==> config.mk <==
export PLATFORM = ihp-sg13g2
export DESIGN_NAME = dmem_arbiter
export DESIGN_NICKNAME = d
export VERILOG_FILES = /design/src/rtl/dmem_arbiter.sv
export SDC_FILE = /design/constraint.sdc
export NUM_CORES = 1
export LEC_CHECK = 0
export BUFFER_PORTS_ARGS = -buffer_cell sg13g2_buf_2
export CORE_MARGIN = 35
export CORE_UTILIZATION = 30
export DETAILED_ROUTE_END_ITERATION = 10
export GPL_TIMING_DRIVEN = 1
export PLACE_DENSITY = 0.65
export SYNTH_ARGS = -nofsm -noshare
export SYNTH_HDL_FRONTEND = slang
export SYNTH_SLANG_ARGS = --single-unit
export TNS_END_PERCENT = 50
==> constraint.sdc <==
create_clock -name clk -period 2.25 [get_ports clk]
set_input_delay 0.1125 -clock clk [delete_from_list [all_inputs] [get_ports clk]]
set_output_delay 0.1125 -clock clk [all_outputs]
set_load 0.01 [all_outputs]
==> src/rtl/dmem_arbiter.sv <==
// Two-port (CPU / DMA) arbiter in front of a single-port synchronous data memory.
// Define DMEM_ARB_CPU_PRIORITY_EN for fixed CPU-wins ties; default build is round-robin.
module dmem_arbiter #(
  parameter int ADDR_W = 8,
  parameter int DATA_W = 32
) (
  input  logic              clk,
  input  logic              reset,
  input  logic              cpu_req,
  input  logic              cpu_we,
  input  logic [ADDR_W-1:0] cpu_addr,
  input  logic [DATA_W-1:0] cpu_wdata,
  output logic              cpu_gnt,
  output logic              cpu_rvalid,
  output logic              cpu_stall,
  output logic [DATA_W-1:0] cpu_rdata,
  input  logic              dma_req,
  input  logic              dma_we,
  input  logic [ADDR_W-1:0] dma_addr,
  input  logic [DATA_W-1:0] dma_wdata,
  output logic              dma_gnt,
  output logic              dma_rvalid,
  output logic [DATA_W-1:0] dma_rdata,
  output logic              MEM_memread,
  output logic              MEM_memwrite,
  output logic [ADDR_W-1:0] mem_addr,
  output logic [DATA_W-1:0] mem_wdata,
  input  logic [DATA_W-1:0] mem_rdata,
  output logic              busy
);

  typedef enum logic [1:0] {IDLE, ISSUE, RESP} state_t;

  state_t state;
  logic   cmd_dma;
  logic   cmd_we;
  logic   cpu_rd_pend;
  logic   pick_dma;

  logic              sel_we;
  logic [ADDR_W-1:0] sel_addr;
  logic [DATA_W-1:0] sel_wdata;

`ifdef DMEM_ARB_CPU_PRIORITY_EN
  assign pick_dma = dma_req & ~cpu_req;
`else
  // last_dma remembers who won the previous arbitration; a tie goes to the other port.
  logic last_dma;
  assign pick_dma = dma_req & (~cpu_req | ~last_dma);
`endif

  assign sel_we    = pick_dma ? dma_we    : cpu_we;
  assign sel_addr  = pick_dma ? dma_addr  : cpu_addr;
  assign sel_wdata = pick_dma ? dma_wdata : cpu_wdata;

  // Stall while waiting for a grant, or while a granted CPU read has not yet returned.
  assign cpu_stall = (cpu_req & ~cpu_gnt) | (cpu_rd_pend & ~cpu_rvalid);

  always_ff @(posedge clk) begin
    if (reset) begin
      state        <= IDLE;
      cmd_dma      <= 1'b0;
      cmd_we       <= 1'b0;
      cpu_rd_pend  <= 1'b0;
      cpu_gnt      <= 1'b0;
      dma_gnt      <= 1'b0;
      cpu_rvalid   <= 1'b0;
      dma_rvalid   <= 1'b0;
      MEM_memread  <= 1'b0;
      MEM_memwrite <= 1'b0;
      busy         <= 1'b0;
      mem_addr     <= '0;
      mem_wdata    <= '0;
      cpu_rdata    <= '0;
      dma_rdata    <= '0;
`ifndef DMEM_ARB_CPU_PRIORITY_EN
      last_dma     <= 1'b1;
`endif
    end else begin
      cpu_gnt      <= 1'b0;
      dma_gnt      <= 1'b0;
      cpu_rvalid   <= 1'b0;
      dma_rvalid   <= 1'b0;
      MEM_memread  <= 1'b0;
      MEM_memwrite <= 1'b0;
      case (state)
        IDLE: begin
          if (cpu_req | dma_req) begin
            state        <= ISSUE;
            busy         <= 1'b1;
            cmd_dma      <= pick_dma;
            cmd_we       <= sel_we;
            mem_addr     <= sel_addr;
            mem_wdata    <= sel_wdata;
            cpu_gnt      <= ~pick_dma;
            dma_gnt      <= pick_dma;
            MEM_memread  <= ~sel_we;
            MEM_memwrite <= sel_we;
            cpu_rd_pend  <= ~pick_dma & ~sel_we;
`ifndef DMEM_ARB_CPU_PRIORITY_EN
            last_dma     <= pick_dma;
`endif
          end
        end
        ISSUE: begin
          if (cmd_we) begin
            state <= IDLE;
            busy  <= 1'b0;
          end else begin
            state <= RESP;
          end
        end
        RESP: begin
          // Synchronous memory presents read data during this cycle.
          state <= IDLE;
          busy  <= 1'b0;
          if (cmd_dma) begin
            dma_rdata  <= mem_rdata;
            dma_rvalid <= 1'b1;
          end else begin
            cpu_rdata   <= mem_rdata;
            cpu_rvalid  <= 1'b1;
            cpu_rd_pend <= 1'b0;
          end
        end
        default: begin
          state <= IDLE;
          busy  <= 1'b0;
        end
      endcase
    end
  end

endmodule

* Word-level counts from Yosys, hierarchy flattened *
Index checks and enable logic that the tools add are counted.
Widths: inputs -> output; s select.

cells by class
  equality and inequality tests = 5
  mux-type cells = 14
  bitwise operators = 17
  reduce and logical (&&, ||, !) cells = 9

operators by type and width
  cell                number
  $mux 32             1
  $not 1->1           10
  $mux 8              1
  $reduce_and 2->1    4
  $mux 1              7
  $ne 2x2->1 const B  3
  $and 1x1->1         4
  $mux 2              2
  $pmux 1 s2          2
  $pmux 2 s2          1
  $or 1x1->1          3
  $reduce_and 3->1    1
  $reduce_or 3->1     1
  $eq 2x1->1 const B  1
  $eq 2x2->1 const B  1
  $logic_not 2->1     1
  $reduce_bool 2->1   1
  $reduce_or 2->1     1

word-level totals
  register bits = 117
  input bits = 118
  output and inout bits = 112

* Logic depth before layout (Yosys ltp) *
Gate-level depths: netlist of run 1.

  depth after elaboration = 8
  gate-level depth with buffers = 7
  mapped depth without buffers = 4

* Worst setup path after synthesis of run 1 *
Ideal clock, no wire load.

  kind = register -> register
  start point = register state[1]
  end point = register cpu_rdata[10]
  arrival = 0.773 ns
  setup slack = 1.351 ns
  stages on the path, launching flop included = 6
  buffers on the path = 1
  clock period less this slack = 0.899 ns
  cell sequence = dfrbpq_1 -> nor2b_2 -> nor2b_2 -> buf_8 -> nand2_1 -> a21oi_1

on the way
  word-level cells in the longest chain between the ends = 2

ends and longest elaborated chain
  what                               line  RTL
  start: declaration                 34    state_t state;
  start signal: assignment           61    state <= IDLE;
  start signal: assignment           89    state <= ISSUE;
  start signal: assignment           107   state <= IDLE;
  $eq 2x2->1                         86    case (state)
  $reduce_and 2->1 (no source line)  -
  end signal: assignment             121   cpu_rdata <= mem_rdata;
  end: declaration                   16    output logic [DATA_W-1:0] cpu_rdata,

Every way passes these cells.
A chain may end at the register's enable or synchronous reset.

* Worst setup path in the final report of run 1 *
  start point = register state[1]
  end point = register mem_addr[7]

on the way
  word-level cells in the longest chain between the ends = 2

ends and longest elaborated chain
  what                               line  RTL
  $logic_not 2->1                    86
  $reduce_and 2->1 (no source line)  -
  end signal: assignment             93    mem_addr <= sel_addr;
  end: declaration                   26    output logic [ADDR_W-1:0] mem_addr,

Every way passes these cells.

==> results of run 1 <==
[what timing repair did]
item                                    in CTS  in global routing
resized for setup                            0                  0
endpoints found under the setup margin       0                  0
hold buffers                                92                  0
endpoints found under the hold margin       99                  0
[registers in the layout (all words and copies together), names as in the netlist, 2 cells and up]
name,cells
cpu_rdata,32
dma_rdata,32
mem_addr,8
mem_wdata,32
state,2
[cell families after synthesis]
| logic type | Yosys count | synth area share (%) |
|---|---|---|
| simple gates | 165 | 13.8 |
| other cells | 1 | 0.0786 |
| compound gates | 140 | 14.9 |
| mux | 13 | 2.55 |
| flops | 117 | 62.1 |
| buf+inv | 68 | 6.54 |
[cell type report]
type	instances	area, um2
fillers	1677	14700
flip-flops and latches	117	5730
repair buffers	367	3910
multi-input cells	318	2890
clock buffers	49	1500
tie cells	117	849
inverters	33	183
clock inverters	11	59.9
[per-layer routing]
metal	vias up	share of wire [%]	routed length (um)	track usage [%]
Metal1	2656	-	-	-
Metal2	2285	49	14700	14.6
Metal3	76	49	14700	11.5
Metal4	2	1.5	446	0.0771
Metal5	-	0.013	4	0
[worst max path at each step]
stage / to / slack (ps) / cells after the start
2_1_floorplan: cpu_rdata[10]$_SDFFE_PP0P_ / 1350 / 5
3_3_place_gp: mem_wdata[13]$_SDFFE_PP0P_ / 950 / 6
3_5_place_dp: cpu_rdata[8]$_SDFFE_PP0P_ / 940 / 6
4_1_cts: mem_addr[7]$_SDFFE_PP0P_ / 590 / 7
5_1_grt: mem_wdata[23]$_SDFFE_PP0P_ / 450 / 7
6_report: mem_addr[7]$_SDFFE_PP0P_ / 590 / 7
[through the flow]
| stage | instances | instance area (um2) |
|---|---|---|
| global placement | 860 | 12100 |
| CTS | 1012 | 15100 |
| global route | 1012 | 15100 |
| detailed placement | 860 | 12100 |
| finish | 1012 | 15100 |
| floorplan | 620 | 10100 |
[placed cells by master, fill, tap and decap left out, drive strengths merged, types with 4 or more instances in the layout]
master and instances:
o21ai 31, buf 324, a21o 14, a22oi 29, tiehi 117, and2 15, dfrbpq 117, inv 44
a21oi 66, nand2 133, nor2 4, mux2 13, dlygate4sd3 92
[worst max-delay path, cell delays in order, from the launching register on]
cell           delay (ps)
dfrbpq_1              220
nor3_2                140
and3_1                210
buf_1                 190
buf_1                 210
a22oi_1               110
o21ai_1                60
dlygate4sd3_1         390
[power groups by stage]
stage / Combinational (mW) / Clock [mW] / Sequential [mW]
finish: 0.520 / 2.96 / 3.00
global placement: 0.388 / 0 / 3.02
detailed placement: 0.389 / 0 / 3.02
global route: 0.568 / 3.13 / 3.01
CTS: 0.515 / 3.00 / 3.00
floorplan: 0.169 / 0 / 3.03
==> metrics.txt, run 1 <==
Clk Latency, worst-skew pair 370 ps; most numerous cell in the Yosys netlist nand2_1; fin util 50.8%; Int Power 5.36 mW; DRC Markers 0; remaining antenna violation count 0; Comb pwr share 8.0%; vias per std cell 4.96; sequential group share of total power 46.3%; HP Start dma_req; worst reg-to-reg path cell count 7; Sw Ratio 17.2%; antenna fix cells 0; crit path launch state[1]$_SDFFE_PP0P_; Hold Path Stages 3; Worst-path clk slew 20 ps; Via Count 5,019; critical path class reg2reg; Seq/Total Area, Yosys 62.1%; H-tree depth 5; CP startpoint kind flop; Switch Pwr 1.11 mW; Cells after Synth 504; total CTS buffers 49; register bit total from synthesis 117; hold endpoint last_dma$_SDFFE_PP1P_; Most used DFF post-synth dfrbpq_1; Well Taps 0; PD cells 428 nW/um2; pin count of the biggest net entering global routing 17; antenna violations before repair 0; Synth Warn # 1; Relative slew margins 89.0%; RSZ-0062 raised after global routing false; DR pass1 iterations 4; Synth area leader dfrbpq_1; Area Growth Syn to Fin 63.9%; count of distinct cell types in the synthesized netlist 26; Pleak 1040 nW; Worst VDD drop 4.77 mV; Final Hold Vio Count 0; reg2reg end mem_addr[7]$_SDFFE_PP0P_; pre-CTS setup slack 941 ps; layout net count 1,121; post-CTS setup buffers 0; Remaining Overflow, GRT 0; Top Ports 230; Req. time, crit path 2490 ps; Synth top cells by count nand2_1 (132), dfrbpq_1 (117), a21oi_1 (65); Post-Syn Area 9230 um2; max_cap viols 0; clk root buf buf_8; vias in the first global route 5,443; Final setup viols 0; global-route wire length before repair 42,900 um; Initial Util 31.0%; dominant cells by area after synthesis dfrbpq_1 (62%), nand2_1 (10%), a21oi_1 (6.4%); Pins Over Slew Limit 0; failing checks fanout limit; die area 60,200 um2; Iter 0 DRT Violations 243; Worst Path Max Fanout 7; num rows 45; min cycle time layout 1660 ps; area share of the leading cell type in the synthesized netlist 62.1%; CTS sink cnt 117; Clock power frac 45.7%; Fmax 602 MHz; Die Y 245 um; R2R setup slack 590 ps; fin crit share 73.8%; drt wl/cell 29.5 um; Routability Congestion 0.606; gr usage total 6.49%; hpwl dp 23,000 um; Worst Hold Margin 30.5 ps; pins over their fanout limit 1; core area 29,800 um2; status complete, but fails checks; Slew @ Worst Pin 277 ps; Routed WL 29,800 um; Port Buf Inserts 229; ratio of cells with drive above 1 in the final layout 28.3%; Die Width 245 um; Setup TNS 0 ps; Mean Syn Cell Area 18.3 um2; Critical Path AT 1900 ps; CTS tree built; CTS max path bufs 3; total power 6.48 mW; Setup WS post-layout 589 ps; Setup crit end kind flop; Clock Skews 5.85 ps; r2r startpoint state[1]$_SDFFE_PP0P_; hold crit path type in2reg
Power figures use the tool's default switching activity.
==> inputs of run 2 (changes only) <==
--- a/config.mk
+++ b/config.mk
@@ -5,12 +5,13 @@
 export SDC_FILE = /design/constraint.sdc
 export NUM_CORES = 1
 export LEC_CHECK = 0
+export ABC_AREA = 1
 export BUFFER_PORTS_ARGS = -buffer_cell sg13g2_buf_2
 export CORE_MARGIN = 35
 export CORE_UTILIZATION = 30
 export DETAILED_ROUTE_END_ITERATION = 10
 export GPL_TIMING_DRIVEN = 1
-export PLACE_DENSITY = 0.65
+export PLACE_DENSITY = 0.66
 export SYNTH_ARGS = -nofsm -noshare
 export SYNTH_HDL_FRONTEND = slang
 export SYNTH_SLANG_ARGS = --single-unit
==> constraint.sdc (replaced) <==
create_clock -name clk -period 1.47 [get_ports clk]
set_input_delay 0.0735 -clock clk [delete_from_list [all_inputs] [get_ports clk]]
set_output_delay 0.0735 -clock clk [all_outputs]
set_load 0.01 [all_outputs]
==> run 2 against run 1 <==
Effect of this change: the flow finishes with violations (hold timing, fanout limit); clock power is 53% higher; die area increased by 7.9%; core utilization is 1.8 points lower; combinational power rose by 94%; first-iteration DRC count up 9.9%; cell count increased by 18%; clock skew grew 7.1 ps; sequential power increased by 55%; register-to-register slack got worse by 500 ps; fmax rose by 20%; critical path type unchanged; largest cell class unchanged; largest power group unchanged; highest routed layer is now Metal4.
==> metrics.txt, run 2 <==
Critical Path AT 1630 ps; Switch Pwr 1.87 mW; antenna fix cells 0; busiest grt layer Metal2; Port Buf Inserts 229; Pins Over Slew Limit 0; Die Y 255 um; Worst Path Max Fanout 8; Clock power frac 44.5%; Metal3 usage 11.4%; sequential group share of total power 45.7%; clk root buf buf_8; register bit total from synthesis 117; Relative slew margins 90.2%; crit path launch state[1]$_SDFFE_PP0P_; Metal2 Use GR 14.5%; Synth area leader dfrbpq_1; failing checks hold timing, fanout limit; Top Ports 230; H-tree depth 5; antenna violations before repair 0; hpwl dp 24,800 um; ratio of cells with drive above 1 in the final layout 25.8%; pins over their fanout limit 1; Sw Ratio 18.4%; Area Growth Syn to Fin 60.1%; Pleak 1190 nW; Most used DFF post-synth dfrbpq_1; Seq/Total Area, Yosys 55.9%; Cells after Synth 659; Iter 0 DRT Violations 267; gr usage total 6.46%; Mean Syn Cell Area 15.6 um2; min cycle time layout 1380 ps; status complete, but fails checks; global-route wire length before repair 46,900 um; total CTS buffers 49; layout net count 1,307; CTS sink cnt 117; drt wl/cell 27.0 um; Req. time, crit path 1720 ps; Regs by FF count cpu_rdata x32, dma_rdata x32, mem_wdata x32; fin area 16,400 um2; worst reg-to-reg path cell count 7; die area 65,000 um2; r2r startpoint state[1]$_SDFFE_PP0P_; most numerous cell in the Yosys netlist inv_1; CTS max path bufs 3; dpl cells 1,032; reg2reg end mem_wdata[22]$_SDFFE_PP0P_; DRC Markers 0; Synth Warn # 1; Worst VDD drop 5.09 mV; fill count 1,964; Fmax 724 MHz; Clock Skews 12.9 ps; GRT Metal4 Usage 0.209%; DR pass1 iterations 4; Routed WL 32,300 um; vias per std cell 4.89; num rows 48; Worst-path clk slew 30 ps; max_cap viols 0; most frequent cells in the layout buf_2 (245), inv_1 (136), dfrbpq_1 (117), tiehi (117), dlygate4sd3_1 (101); Final setup viols 0; Final Hold Vio Count 1; CP startpoint kind flop; Routability Congestion 0.603; Synth top cells by count inv_1 (125), dfrbpq_1 (117), o21ai_1 (68); Post-Syn Area 10,300 um2; vias in the first global route 6,234; area share of the leading cell type in the synthesized netlist 55.9%; Cell Area, Placed 13,100 um2; count of distinct cell types in the synthesized netlist 22; pin count of the biggest net entering global routing 17; PD cells 621 nW/um2; Int Power 8.32 mW; Setup WS post-layout 88.5 ps; fin crit share 94.0%; Die Width 255 um; pre-CTS setup slack 294 ps; Via Count 5,864; CTS tree built; hold crit path type in2reg; Slew @ Worst Pin 245 ps; Comb pwr share 9.9%; fin util 49.0%; Worst Hold Margin -2.20 ps; critical path class reg2reg; R2R setup slack 90 ps; Well Taps 0; remaining antenna violation count 0; Initial Util 30.6%; final cell count without fillers 1,198; Setup TNS 0 ps; Setup crit end kind flop; Clk Latency, worst-skew pair 370 ps; core area 33,500 um2; commonest non-fill, non-tap cell in the layout buf_2; RSZ-0062 raised after global routing false; Setup crit end mem_wdata[22]$_SDFFE_PP0P_; Remaining Overflow, GRT 0; dominant cells by area after synthesis dfrbpq_1 (56%), inv_1 (6.6%), o21ai_1 (6.0%)
run 2: kinds of logic (layout without fill, tap and decap cells):
| family | count (synthesis) | in the layout | synth area share (%) |
|---|---|---|---|
| flops | 117 | 117 | 55.9 |
| buf+inv | 175 | 598 | 12.7 |
| compound gates | 136 | 136 | 12.1 |
| simple gates | 230 | 230 | 19.3 |
| other cells | 1 | 117 | 0.0707 |
run 2: power by group through the flow:
| stage | Sequential (mW) | Combinational (mW) | Clock, mW |
|---|---|---|---|
| floorplan | 4.71 | 0.394 | 0 |
| global placement | 4.68 | 0.802 | 0 |
| detailed placement | 4.69 | 0.805 | 0 |
| CTS | 4.66 | 0.988 | 4.59 |
| global route | 4.67 | 1.11 | 4.77 |
| finish | 4.65 | 1.01 | 4.53 |
run 2: final cells by class:
class                      count  area [um2]  area share (%)
sequential                   117        5730            34.9
timing repair buffer         411        4360            26.5
multi-input combinational    366        3230            19.6
clock buffer                  49        1500            9.16
tie                          117         849            5.17
inverter                     127         695            4.23
clock inverter                11        59.9           0.365
run 2: metrics by stage:
step / power, mW / hold WS [ps]
finish: 10.2 / -2.20
global route: 10.6 / 10.8
CTS: 10.2 / 0.00644
detailed placement: 5.49 / 250
global placement: 5.48 / 249
floorplan: 5.11 / 180
run 2: worst min-delay path by stage:
| stage | endpoint | startpoint | slack (ps) | depth (start not counted) |
|---|---|---|---|---|
| 6_report | mem_wdata[19]$_SDFFE_PP0P_ | dma_wdata[19] | -2 | 5 |
| 5_1_grt | mem_wdata[2]$_SDFFE_PP0P_ | dma_wdata[2] | 10 | 4 |
| 4_1_cts | mem_wdata[10]$_SDFFE_PP0P_ | dma_wdata[10] | 0.006 | 4 |
| 3_5_place_dp | mem_wdata[13]$_SDFFE_PP0P_ | cpu_wdata[13] | 250 | 3 |
| 3_3_place_gp | mem_wdata[18]$_SDFFE_PP0P_ | cpu_wdata[18] | 250 | 3 |
| 2_1_floorplan | mem_addr[0]$_SDFFE_PP0P_ | cpu_addr[0] | 180 | 2 |
run 2: timing repair:
action	CTS	global route
hold buffers	101	0
endpoints found under the setup margin	0	6
gates resized for setup	0	8
hold endpoints to repair	104	0
setup buffers	0	5
run 2: worst max-delay path: stages (launching register included):
cell           delay [ps]
dfrbpq_1              210
nor2_2                 80
nand2_2               110
nor2_2                160
buf_2                 160
nand3_1               100
nand2_1                70
dlygate4sd3_1         360
run 2: per-layer routing:
metal   share of wire, %  routed length, um
Metal2                48              15600
Metal3                49              15900
Metal4               2.4                766
Metal5                 0                  0
